[src/rtl/mul4_eval_pkg.sv]
// rtl/mul4_eval_pkg.sv - operand patterns, golden lanes and FSM states for mul4_fitness_eval
package mul4_eval_pkg;

  localparam int LANES = 4;

  localparam logic [15:0] PAT_A1 = 16'hFF00;
  localparam logic [15:0] PAT_A0 = 16'hF0F0;
  localparam logic [15:0] PAT_B1 = 16'hCCCC;
  localparam logic [15:0] PAT_B0 = 16'hAAAA;

  localparam logic [15:0] G3 = 16'h8000;
  localparam logic [15:0] G2 = 16'h4C00;
  localparam logic [15:0] G1 = 16'h6AC0;
  localparam logic [15:0] G0 = 16'hA0A0;

  localparam logic [LANES-1:0][15:0] GOLDEN = {G3, G2, G1, G0};

  typedef enum logic [2:0] {
    IDLE,
    SETTLE,
    SAMPLE,
    SCORE,
    DONE
  } state_t;

endpackage

[src/rtl/popcount16.sv]
// rtl/popcount16.sv - combinational population count of a 16-bit word
module popcount16 (
  input  logic [15:0] data,
  output logic [4:0]  count
);

  always_comb begin
    count = '0;
    for (int i = 0; i < 16; i++) begin
      count = count + {4'b0000, data[i]};
    end
  end

endmodule

[src/rtl/mul4_fitness_eval.sv]
// rtl/mul4_fitness_eval.sv - sequencer/scorer for a 2x2-bit multiplier candidate
// Optional per-lane error output: define MUL4_EVAL_LANE_ERR_EN.
module mul4_fitness_eval
  import mul4_eval_pkg::*;
#(
  parameter int SETTLE_CYCLES = 2,
  parameter int ID_W          = 8
) (
  input  logic            clk,
  input  logic            rst_n,
  input  logic            start,
  input  logic [ID_W-1:0] cand_id,
  input  logic            clear_best,
  output logic [15:0]     drv_a1,
  output logic [15:0]     drv_a0,
  output logic [15:0]     drv_b1,
  output logic [15:0]     drv_b0,
  input  logic [15:0]     y3,
  input  logic [15:0]     y2,
  input  logic [15:0]     y1,
  input  logic [15:0]     y0,
  output logic            busy,
  output logic            done,
  output logic [6:0]      fitness,
  output logic            perfect,
  output logic [6:0]      best_fitness,
`ifdef MUL4_EVAL_LANE_ERR_EN
  output logic [LANES-1:0][4:0] lane_err,
`endif
  output logic [ID_W-1:0] best_id
);

  state_t                  state, state_nxt;
  logic [3:0]              settle_cnt;
  logic [1:0]              lane;
  logic [ID_W-1:0]         id_q;
  logic [6:0]              acc;
  logic [6:0]              acc_sum;
  logic [LANES-1:0][15:0]  cap;
  logic [15:0]             lane_match;
  logic [4:0]              match_cnt;
  logic [6:0]              best_fit_q;
  logic [ID_W-1:0]         best_id_q;
  logic                    take_best;
`ifdef MUL4_EVAL_LANE_ERR_EN
  logic [LANES-2:0][4:0]   err_sh;
`endif

  assign lane_match = ~(cap[lane] ^ GOLDEN[lane]);

  popcount16 u_popcount (
    .data  (lane_match),
    .count (match_cnt)
  );

  assign acc_sum = acc + {2'b00, match_cnt};

  // A new best is shown during DONE and committed at its end, so clear_best in
  // that same cycle can still veto the update.
  assign take_best    = (state == DONE) && !clear_best && (acc > best_fit_q);
  assign best_fitness = take_best ? acc  : best_fit_q;
  assign best_id      = take_best ? id_q : best_id_q;

  assign busy   = (state != IDLE);
  assign done   = (state == DONE);
  assign drv_a1 = busy ? PAT_A1 : 16'h0000;
  assign drv_a0 = busy ? PAT_A0 : 16'h0000;
  assign drv_b1 = busy ? PAT_B1 : 16'h0000;
  assign drv_b0 = busy ? PAT_B0 : 16'h0000;

  always_comb begin
    state_nxt = state;
    case (state)
      IDLE:    if (start) state_nxt = SETTLE;
      SETTLE:  if (settle_cnt == 4'd1) state_nxt = SAMPLE;
      SAMPLE:  state_nxt = SCORE;
      SCORE:   if (lane == 2'd3) state_nxt = DONE;
      DONE:    state_nxt = IDLE;
      default: state_nxt = IDLE;
    endcase
  end

  always_ff @(posedge clk) begin
    if (!rst_n) begin
      state      <= IDLE;
      settle_cnt <= '0;
      lane       <= '0;
      id_q       <= '0;
      acc        <= '0;
      cap        <= '0;
      fitness    <= '0;
      perfect    <= 1'b0;
      best_fit_q <= '0;
      best_id_q  <= '0;
`ifdef MUL4_EVAL_LANE_ERR_EN
      err_sh     <= '0;
      lane_err   <= '0;
`endif
    end else begin
      state <= state_nxt;
      case (state)
        IDLE: begin
          if (start) begin
            id_q       <= cand_id;
            acc        <= '0;
            lane       <= '0;
            settle_cnt <= 4'(SETTLE_CYCLES);
          end
        end
        SETTLE: settle_cnt <= settle_cnt - 4'd1;
        SAMPLE: cap <= {y3, y2, y1, y0};
        SCORE: begin
          acc  <= acc_sum;
          lane <= lane + 2'd1;
          // Results land on the edge into DONE so they are valid with done.
          if (lane == 2'd3) begin
            fitness <= acc_sum;
            perfect <= (acc_sum == 7'd64);
          end
`ifdef MUL4_EVAL_LANE_ERR_EN
          err_sh <= {5'd16 - match_cnt, err_sh[LANES-2:1]};
          if (lane == 2'd3) lane_err <= {5'd16 - match_cnt, err_sh};
`endif
        end
        DONE: begin
          if (take_best) begin
            best_fit_q <= acc;
            best_id_q  <= id_q;
          end
        end
        default: ;
      endcase
      if (clear_best) begin
        best_fit_q <= '0;
        best_id_q  <= '0;
      end
    end
  end

endmodule

[config.mk]
export PLATFORM = ihp-sg13g2
export DESIGN_NAME = mul4_fitness_eval
export DESIGN_NICKNAME = d
export VERILOG_FILES = /design/src/rtl/mul4_eval_pkg.sv /design/src/rtl/popcount16.sv /design/src/rtl/mul4_fitness_eval.sv
export SDC_FILE = /design/constraint.sdc
export NUM_CORES = 1
export LEC_CHECK = 0
export ABC_AREA = 1
export BUFFER_PORTS_ARGS = -buffer_cell sg13g2_buf_4
export CORE_MARGIN = 24
export CORE_UTILIZATION = 40
export DETAILED_ROUTE_END_ITERATION = 8
export GPL_ROUTABILITY_DRIVEN = 0
export GPL_TIMING_DRIVEN = 0
export PLACE_DENSITY = 0.64
export SYNTH_ARGS = -nofsm -noshare
export SYNTH_HDL_FRONTEND = slang
export SYNTH_SLANG_ARGS = --single-unit
export TNS_END_PERCENT = 20
[constraint.sdc]
create_clock -name clk -period 8.4 [get_ports clk]
set_clock_uncertainty 0.15 [all_clocks]
set_input_delay 0.42 -clock clk [delete_from_list [all_inputs] [get_ports clk]]
set_output_delay 0.42 -clock clk [all_outputs]
set_load 0.03 [all_outputs]
==> flow_summary.yaml, run 1 <==
outcome:
  status: "finished with violations"
  violations: "fanout limit"
clock_tree:
  clock_path_buffers: 2
  clock_latency_ps: 300
  cts_sinks: 111
  cts_resized: 0
  cts_tree: "built"
  cts_setup_buffers: 0
  h-tree-depth: 4
  cts.clk_slew.worst_paths_ps: 30
  cts-buffers-inserted: 17
  ctsHoldBuffers: 0
  cts_root_buf: "buf_8"
synthesis:
  synth.yosys.warnings: 1
  syn_area_sq_mm: 0.0117
  synth_top_cells_by_area: "dfrbpq_1 (47%), a21oi_1 (9.5%), o21ai_1 (8.0%)"
  synthSimpleGateAreaFrac: 0.154
  yosysTopAreaCell: "dfrbpq_1"
  synthTopCellsByCount: "inv_1 (142), a21oi_1 (122), dfrbpq_1 (111)"
  synth.top_cell.area_share: 0.467
  synthFlopType: "dfrbpq_1"
  synth_comb_area_leader: "compound AO/OA/AOI/OAI gates"
  muxShareOfSynthArea: 0
  synth_compound_area_frac: 0.204
  ys_ff_latch: 111
  synth-seq-area-share: 0.467
  synth_area_per_cell_sq_um: 13.7
  synth_cell_types: 34
  synth-xor-area-share: 0.0249
  synthCells: 848
  post-synth-top-count-cell: "inv_1"
floorplanning:
  dieWidth_um: 219
  taps: 0
  initial_core_util: 0.411
  die_height_um: 219
  fp.coreArea_sq_mm: 0.0283
  die_area_sq_mm: 0.0478
  fp-row-count: 44
  io_pins: 165
cells_and_area:
  diodes: 0
  fin_area_sq_mm: 0.0157
  layout-drive-gt1-share: 0.168
  area_growth_pct: 34.4
  post-route-util: 0.553
  fin_nets: 1259
  fillers: 1676
power_and_ir_drop:
  cellPowerDensity_mw_per_mm2: 116
  power_mw: 1.82
  ir_drop_mv: 4.66
  p_leak_nw: 875
worst_hold_path:
  hold_depth: 2
  min_path_type: "reg -> reg"
  hold_path_end: "cap[15]$_SDFFE_PN0P_"
  worstHoldStart: "cap[15]$_SDFFE_PN0P_"
global_route:
  grt_max_degree: 17
  antenna_found_initial: 0
  grt_overflow_total: 0
  grt_pass1_wl_um: 43000
  track_usage: 0.0800
  grt_pass1_vias: 6148
setup_path:
  crit_path_max_fanout: 8
  cpMostUsedCell: "nand3_1"
  crit_family: "simple AND/OR/NAND/NOR gates"
  cp.buffers_inverters: 3
  r2r_slack_ps: 4750
  r2r-start: "lane[0]$_SDFFE_PN0P_"
  worstPathArrival_ps: 3680
  worst_setup_path_start_kind: "register"
  end_kind: "register"
  reg2reg_depth: 28
  critPathRequiredTime_ps: 8430
  cp_slowest_cell: "buf_1"
  reg2reg_to: "perfect$_SDFFE_PN0P_"
  crit_path_max_incr_delay_ps: 200
  crit_type: "reg -> reg"
run:
  cap_violations: 0
timing:
  maxSlewHeadroom: 0.880
  setup-violations-final: 0
  drv_slew: 0
  worst_pin_slew_ps: 301
  rsz0062_at_grt: "no"
  period_share: 0.435
  drv_fanout: 1
  hold_viol: 0
  fmax_mhz: 274
  period_minus_slack_ps: 3650
  tns_ps: 0
route:
  wl_per_cell_um: 23.9
  dr_wl_metal3_um: 13200
  wl_metal2_um: 14500
  wl_metal4_um: 546
  drtIter0Drc: 231
  via_count: 5911
  drt-total-wl_um: 28300
  drc_errors: 0
  drt-pass1-iter-count: 4
  vias_per_cell: 5.00
  final_antenna_net_count: 0
placement:
  place_area_sq_mm: 0.0149
  port_buffers: 132
  dp_hpwl_um: 24000
## placed cells by master (no fill, tap or decap), types with 5 or more instances in the layout
cell and count:
inv_1 143, buf_4 135, buf_1 135, a21oi_1 122, dfrbpq_1 111, tiehi 111, o21ai_1 103, nand2_1 62
nor2_1 55, nand3_1 37, tielo 32, nand2_2 20, buf_16 18, xnor2_1 15, a22oi_1 14, nand2b_1 10
nor2_2 9, nor3_1 8, a221oi_1 8, buf_8 5, xor2_1 5
## routing by layer
metal / vias up / part of all wire / global-route usage
Metal5: - / 0.0014 / 0
Metal4: 7 / 0.019 / 0
Metal3: 101 / 0.47 / 0.134
Metal2: 2520 / 0.51 / 0.192
Metal1: 3283 / - / -
## report_power, final
part | internal [mW] | switching [mW]
registers | 0.766 | 0.0123
clock network | 0.285 | 0.148
logic | 0.240 | 0.365
total | 1.29 | 0.525
## registers in the layout (all words and copies together) (netlist names)
| signal | cells |
|---|---|
| best_id_q | 8 |
| lane | 2 |
| state | 3 |
| acc | 7 |
| perfect | 1 |
| settle_cnt | 4 |
| fitness | 7 |
| cap | 64 |
| best_fit_q | 7 |
| id_q | 8 |
## worst min-delay path: cells and delay by family (launching register included)
family | cells | cell delay [ps]
flops | 1 | 170
compound gates | 1 | 50
buf+inv | 1 | 30
## worst max path at each step
stage / slack, ps / startpoint / depth (start not counted) / to
floorplan: 5490 / lane[1]$_SDFFE_PN0P_ / 32 / perfect$_SDFFE_PN0P_
global placement: 5110 / lane[1]$_SDFFE_PN0P_ / 28 / perfect$_SDFFE_PN0P_
detailed placement: 4790 / lane[0]$_SDFFE_PN0P_ / 30 / perfect$_SDFFE_PN0P_
CTS: 4770 / lane[0]$_SDFFE_PN0P_ / 30 / perfect$_SDFFE_PN0P_
global route: 4360 / lane[0]$_SDFFE_PN0P_ / 32 / perfect$_SDFFE_PN0P_
finish: 4750 / lane[0]$_SDFFE_PN0P_ / 28 / perfect$_SDFFE_PN0P_
## per-stage QoR
stage	instances	worst slack, ps	hold WS [ps]
6_report	1182	4750	136
3_3_place_gp	1121	5110	127
5_1_grt	1182	4360	142
2_1_floorplan	989	5490	115
4_1_cts	1182	4770	138
3_5_place_dp	1164	4790	129
## layout make-up
cell class	count	area, sq um	share of cell area
Clock inverter	1	5.44	0.000348
Clock buffer	17	749	0.0479
Tie cell	143	1040	0.0663
Multi-Input combinational cell	485	4470	0.285
Buffer	103	920	0.0587
Timing Repair Buffer	175	2230	0.142
Inverter	147	816	0.0521
Sequential cell	111	5440	0.347
## cells by family after synthesis
logic type | count (synthesis)
AOI/OAI and AO/OA | 252
buffers and inverters | 250
and+or+nand+nor | 213
DFF | 111
xor gates and xnor gates | 20
other | 2
(Power assumes the default switching activity.)
==> run 2: changes to the inputs <==
--- a/config.mk
+++ b/config.mk
@@ -12,7 +12,7 @@
 export DETAILED_ROUTE_END_ITERATION = 8
 export GPL_ROUTABILITY_DRIVEN = 0
 export GPL_TIMING_DRIVEN = 0
-export PLACE_DENSITY = 0.64
+export PLACE_DENSITY = 0.67
 export SYNTH_ARGS = -nofsm -noshare
 export SYNTH_HDL_FRONTEND = slang
 export SYNTH_SLANG_ARGS = --single-unit
==> constraint.sdc (replaced) <==
create_clock -name clk -period 3 [get_ports clk]
set_clock_uncertainty 0.15 [all_clocks]
set_input_delay 0.15 -clock clk [delete_from_list [all_inputs] [get_ports clk]]
set_output_delay 0.15 -clock clk [all_outputs]
set_load 0.03 [all_outputs]
==> flow_summary.yaml, run 2 (synthesis results as in run 1) <==
setup_path:
  crit_path_max_incr_delay_ps: 210
  critPathRequiredTime_ps: 3030
  reg2reg_to: "perfect$_SDFFE_PN0P_"
  r2r-start: "lane[0]$_SDFFE_PN0P_"
  r2r_slack_ps: -340
  cp_slowest_cell: "xor2_1"
  worstPathArrival_ps: 3370
  worst_setup_path_start_kind: "register"
  reg2reg_depth: 31
  crit_type: "reg -> reg"
  crit_path_max_fanout: 8
  end_kind: "register"
worst_hold_path:
  worstHoldStart: "rst_n"
  hold_path_end: "best_fit_q[6]$_SDFFE_PP0P_"
  hold_depth: 4
  min_path_type: "in -> reg"
timing:
  setup_slack_ps: -340
  rsz0062_at_grt: "yes"
  drv_slew: 0
  hold_slack_ps: 26.3
  period_minus_slack_ps: 3340
  drv_fanout: 1
  hold_viol: 0
  fmax_mhz: 299
  period_share: 1.11
  worst_pin_slew_ps: 320
  tns_ps: -2530
  setup-violations-final: 13
  maxSlewHeadroom: 0.872
power_and_ir_drop:
  clkPwrFrac: 0.224
  combPwrFrac: 0.377
  pwr-share-seq: 0.400
  cellPowerDensity_mw_per_mm2: 311
  intPower_mw: 3.81
  p_leak_nw: 807
  ir_drop_mv: 11.2
  p_sw_frac: 0.301
  p_sw_mw: 1.64
clock_tree:
  clock_path_buffers: 2
  cts.clk_slew.worst_paths_ps: 30
  cts-buffers-inserted: 17
  cts_sinks: 111
  cts_root_buf: "buf_8"
  cts_tree: "built"
  h-tree-depth: 4
  clock_latency_ps: 300
cells_and_area:
  layout_commonest_cell: "buf_1"
  instances_no_fill: 1312
  largest_reg_flops: 64
  diodes: 0
  largest-register: "cap"
  fin_area_sq_mm: 0.0175
  final_cell_mix: "buf_1 (180), inv_1 (141), buf_4 (137), a21oi_1 (111), tiehi (111)"
  layout-drive-gt1-share: 0.181
  area_growth_pct: 50.4
  fin_nets: 1389
  largestRegisters: "cap x64, best_id_q x8, id_q x8"
  fillers: 1500
floorplanning:
  fp-row-count: 44
  die_area_sq_mm: 0.0478
  io_pins: 165
  dieWidth_um: 219
  taps: 0
  die_height_um: 219
  fp.coreArea_sq_mm: 0.0283
  initial_core_util: 0.411
route:
  drc_errors: 0
  drtIter0Drc: 277
  drt-pass1-iter-count: 4
  drt-total-wl_um: 30900
  vias_per_cell: 4.98
  final_antenna_net_count: 0
  wl_per_cell_um: 23.5
  via_count: 6531
placement:
  pre_cts_ws_ps: -649
  dp_hpwl_um: 24000
  port_buffers: 132
  dp_cells: 1165
  place_area_sq_mm: 0.0149
global_route:
  antenna_found_initial: 0
  grt_pass1_wl_um: 46600
  grt_overflow_total: 0
  grt_pass1_vias: 6639
  track_usage: 0.0867
  grt_max_degree: 17
outcome:
  violations: "fanout limit, setup timing"
  status: "finished with violations"
run:
  cap_violations: 0
-- run 2: cell types whose count changed in the layout (fill, tap and decap cells not counted), sizes merged --
cell / delta
dlygate4sd3: +74
buf: +56
-- run 2: metrics by stage --
stage / utilization / total power, mW
after floorplan: - / 3.46
final: 0.618 / 5.45
after CTS: 0.614 / 5.34
after global routing: 0.618 / 5.73
after detailed placement: 0.526 / 3.89
after global placement: 0.515 / 3.84
-- run 2: routing by layer --
metal	track usage	vias up	share of wire	routed length [um]
Metal3	0.138	111	0.44	13600
Metal4	0.000551	2	0.023	704
Metal1	-	3547	-	-
Metal2	0.216	2871	0.54	16600
Metal5	0	-	0.000065	2
-- run 2: worst max-delay path by stage --
stage          depth (start not counted)                  from                    to  slack [ps]
2_1_floorplan                         32  lane[1]$_SDFFE_PN0P_  perfect$_SDFFE_PN0P_          90
3_3_place_gp                          28  lane[1]$_SDFFE_PN0P_  perfect$_SDFFE_PN0P_        -300
3_5_place_dp                          30  lane[0]$_SDFFE_PN0P_  perfect$_SDFFE_PN0P_        -650
4_1_cts                               27  lane[0]$_SDFFE_PN0P_  perfect$_SDFFE_PN0P_        -250
5_1_grt                               31  lane[0]$_SDFFE_PN0P_  perfect$_SDFFE_PN0P_        -590
6_report                              31  lane[0]$_SDFFE_PN0P_  perfect$_SDFFE_PN0P_        -340
-- run 2: cell type report --
type	count	area, sq um	share of cell area
timing repair buffer	305	3950	0.226
multi-input combinational	485	4570	0.261
clock buffer	17	749	0.0428
buffer	103	942	0.0537
clock inverter	1	5.44	0.000311
tie	143	1040	0.0592
sequential	111	5440	0.310
inverter	147	827	0.0472
-- run 2: timing repair --
action	in CTS	in global routing
hold buffers	74	0
pin swaps	38	29
gates resized for setup	34	14
endpoints found under the hold margin	74	0
setup buffers	45	11
endpoints found under the setup margin	13	15
-- run 2: power by group through the flow --
stage	clock, mW	combinational [mW]	sequential [mW]
6_report	1.22	2.05	2.18
5_1_grt	1.30	2.25	2.18
4_1_cts	1.25	1.92	2.18
3_5_place_dp	0	1.69	2.20
3_3_place_gp	0	1.64	2.20
2_1_floorplan	0	1.27	2.19
-- run 2: critical path, delay by kind of cell, from the launching register on --
family / cells / cell delay, ps
xor+xnor: 6 / 890
simple gates: 11 / 880
buf+inv: 10 / 740
compound gates: 4 / 350
flops: 1 / 180
==> run 3: changes to the inputs <==
--- a/config.mk
+++ b/config.mk
@@ -6,13 +6,14 @@
 export NUM_CORES = 1
 export LEC_CHECK = 0
 export ABC_AREA = 1
-export BUFFER_PORTS_ARGS = -buffer_cell sg13g2_buf_4
+export BUFFER_PORTS_ARGS = -buffer_cell sg13g2_buf_2
 export CORE_MARGIN = 24
 export CORE_UTILIZATION = 40
 export DETAILED_ROUTE_END_ITERATION = 8
 export GPL_ROUTABILITY_DRIVEN = 0
 export GPL_TIMING_DRIVEN = 0
 export PLACE_DENSITY = 0.67
+export RECOVER_POWER = 25
 export SYNTH_ARGS = -nofsm -noshare
 export SYNTH_HDL_FRONTEND = slang
 export SYNTH_SLANG_ARGS = --single-unit
==> flow_summary.yaml, run 3 (synthesis results as in run 1) <==
timing:
  period_share: 1.13
  setup_slack_ps: -385
  drv_fanout: 1
  worst_pin_slew_ps: 329
  rsz0062_at_grt: "yes"
  period_minus_slack_ps: 3390
  maxSlewHeadroom: 0.869
  fmax_mhz: 295
  drv_slew: 0
  hold_viol: 0
  setup-violations-final: 13
  tns_ps: -3330
global_route:
  grt_max_degree: 17
  grt_overflow_total: 0
  grt_pass1_vias: 6726
  track_usage: 0.0869
  antenna_found_initial: 0
  grt_pass1_wl_um: 46700
clock_tree:
  cts_tree: "built"
  cts_sinks: 111
  cts.clk_slew.worst_paths_ps: 30
  clock_latency_ps: 300
  h-tree-depth: 4
  clock_path_buffers: 2
  cts-buffers-inserted: 17
  cts_root_buf: "buf_8"
cells_and_area:
  fin_nets: 1404
  fillers: 1550
  instances_no_fill: 1327
  diodes: 0
  largest-register: "cap"
  layout_commonest_cell: "buf_1"
  fin_area_sq_mm: 0.0170
  area_growth_pct: 45.7
  layout-drive-gt1-share: 0.180
  final_cell_mix: "buf_1 (205), inv_1 (138), buf_2 (128), tiehi (111), dfrbpq_1 (109)"
  largest_reg_flops: 64
  largestRegisters: "cap x64, best_id_q x8, id_q x8"
route:
  dr.max_layer_used: "Metal5"
  vias_per_cell: 5.08
  via_count: 6744
  final_antenna_net_count: 0
  drc_errors: 0
  wl_per_cell_um: 23.8
  drt-pass1-iter-count: 4
  wl_metal4_um: 1390
  drt-total-wl_um: 31600
  wl_metal2_um: 16700
  drtIter0Drc: 412
  dr_wl_metal3_um: 13500
floorplanning:
  taps: 0
  die_height_um: 219
  die_area_sq_mm: 0.0478
  dieWidth_um: 219
  initial_core_util: 0.411
  fp-row-count: 44
  fp.coreArea_sq_mm: 0.0283
  io_pins: 165
setup_path:
  reg2reg_depth: 34
  crit_path_max_fanout: 8
  worst_setup_path_start_kind: "register"
  end_kind: "register"
  r2r-start: "lane[1]$_SDFFE_PN0P_"
  cp-startpoint: "lane[1]$_SDFFE_PN0P_"
  crit_path_max_incr_delay_ps: 200
  reg2reg_to: "perfect$_SDFFE_PN0P_"
  cp_slowest_cell: "dfrbpq_2"
  critPathRequiredTime_ps: 3020
  crit_type: "reg -> reg"
  crit_end: "perfect$_SDFFE_PN0P_"
  cpMostUsedCell: "nand3_1"
  worstPathArrival_ps: 3410
  r2r_slack_ps: -390
placement:
  place_area_sq_mm: 0.0142
  pre_cts_ws_ps: -694
  dp_hpwl_um: 24100
  dp_cells: 1165
  port_buffers: 132
outcome:
  violations: "fanout limit, setup timing"
  status: "finished with violations"
power_and_ir_drop:
  power_mw: 5.58
  ir_drop_mv: 9.07
  cellPowerDensity_mw_per_mm2: 329
  p_leak_nw: 820
worst_hold_path:
  min_path_type: "in -> reg"
run:
  cap_violations: 0
run 3: changes by cell type in the layout (fill, tap and decap cells not counted), moves of 3 or more:
| cell | previous run | this run |
|---|---|---|
| nand2_1 | 53 | 48 |
| a21oi_1 | 111 | 108 |
| nand2_2 | 29 | 34 |
| buf_1 | 180 | 205 |
| inv_2 | 5 | 8 |
| inv_1 | 141 | 138 |
| buf_4 | 137 | 5 |
| a21oi_2 | 14 | 17 |
| buf_2 | 6 | 128 |
run 3: repair_timing:
item	4_1_cts	5_1_grt
endpoints found under the setup margin	13	15
gates resized for setup	33	30
hold endpoints to repair	75	0
cloned	0	0
hold buffers	74	0
setup buffers	47	27
pin swaps	38	52
run 3: layer usage:
layer	up-vias	GRT usage
Metal5	-	0
Metal4	5	0.00376
Metal3	183	0.135
Metal2	2975	0.219
Metal1	3581	-
run 3: how the worst min path moves through the flow:
| stage | end | from | cells after the start |
|---|---|---|---|
| floorplan | cap[48]$_SDFFE_PN0P_ | cap[48]$_SDFFE_PN0P_ | 2 |
| global placement | cap[58]$_SDFFE_PN0P_ | cap[58]$_SDFFE_PN0P_ | 2 |
| detailed placement | cap[6]$_SDFFE_PN0P_ | cap[6]$_SDFFE_PN0P_ | 2 |
| CTS | best_fit_q[6]$_SDFFE_PP0P_ | rst_n | 4 |
| global route | best_fit_q[6]$_SDFFE_PP0P_ | rst_n | 4 |
| finish | best_fit_q[6]$_SDFFE_PP0P_ | rst_n | 4 |
run 3: critical path: cells and delay by family (launching register included):
kind | cells | cell delay, ps
xor+xnor | 2 | 250
compound gates | 2 | 140
buf+inv | 8 | 580
flops | 1 | 200
simple gates | 22 | 1920
run 3: stage by stage:
stage          hold slack [ps]   util
2_1_floorplan              115      -
3_3_place_gp               127  0.490
3_5_place_dp               130  0.501
4_1_cts                   21.0  0.589
5_1_grt                   44.1  0.599
6_report                  38.0  0.599
run 3: cell type report:
cell class / instances / area, sq um / area share
multi-input cells: 485 / 4610 / 0.271
clock buffers: 17 / 749 / 0.0441
tie cells: 143 / 1040 / 0.0611
plain buffers: 103 / 942 / 0.0554
inverters: 147 / 833 / 0.0490
clock inverters: 1 / 5.44 / 0.000320
flip-flops and latches: 111 / 5440 / 0.320
repair buffers: 320 / 3370 / 0.198
run 3: power by group:
| group | switching (mW) | internal [mW] |
|---|---|---|
| clock network | 0.422 | 0.800 |
| registers | 0.0345 | 2.14 |
| logic | 1.25 | 0.927 |
| total | 1.71 | 3.87 |
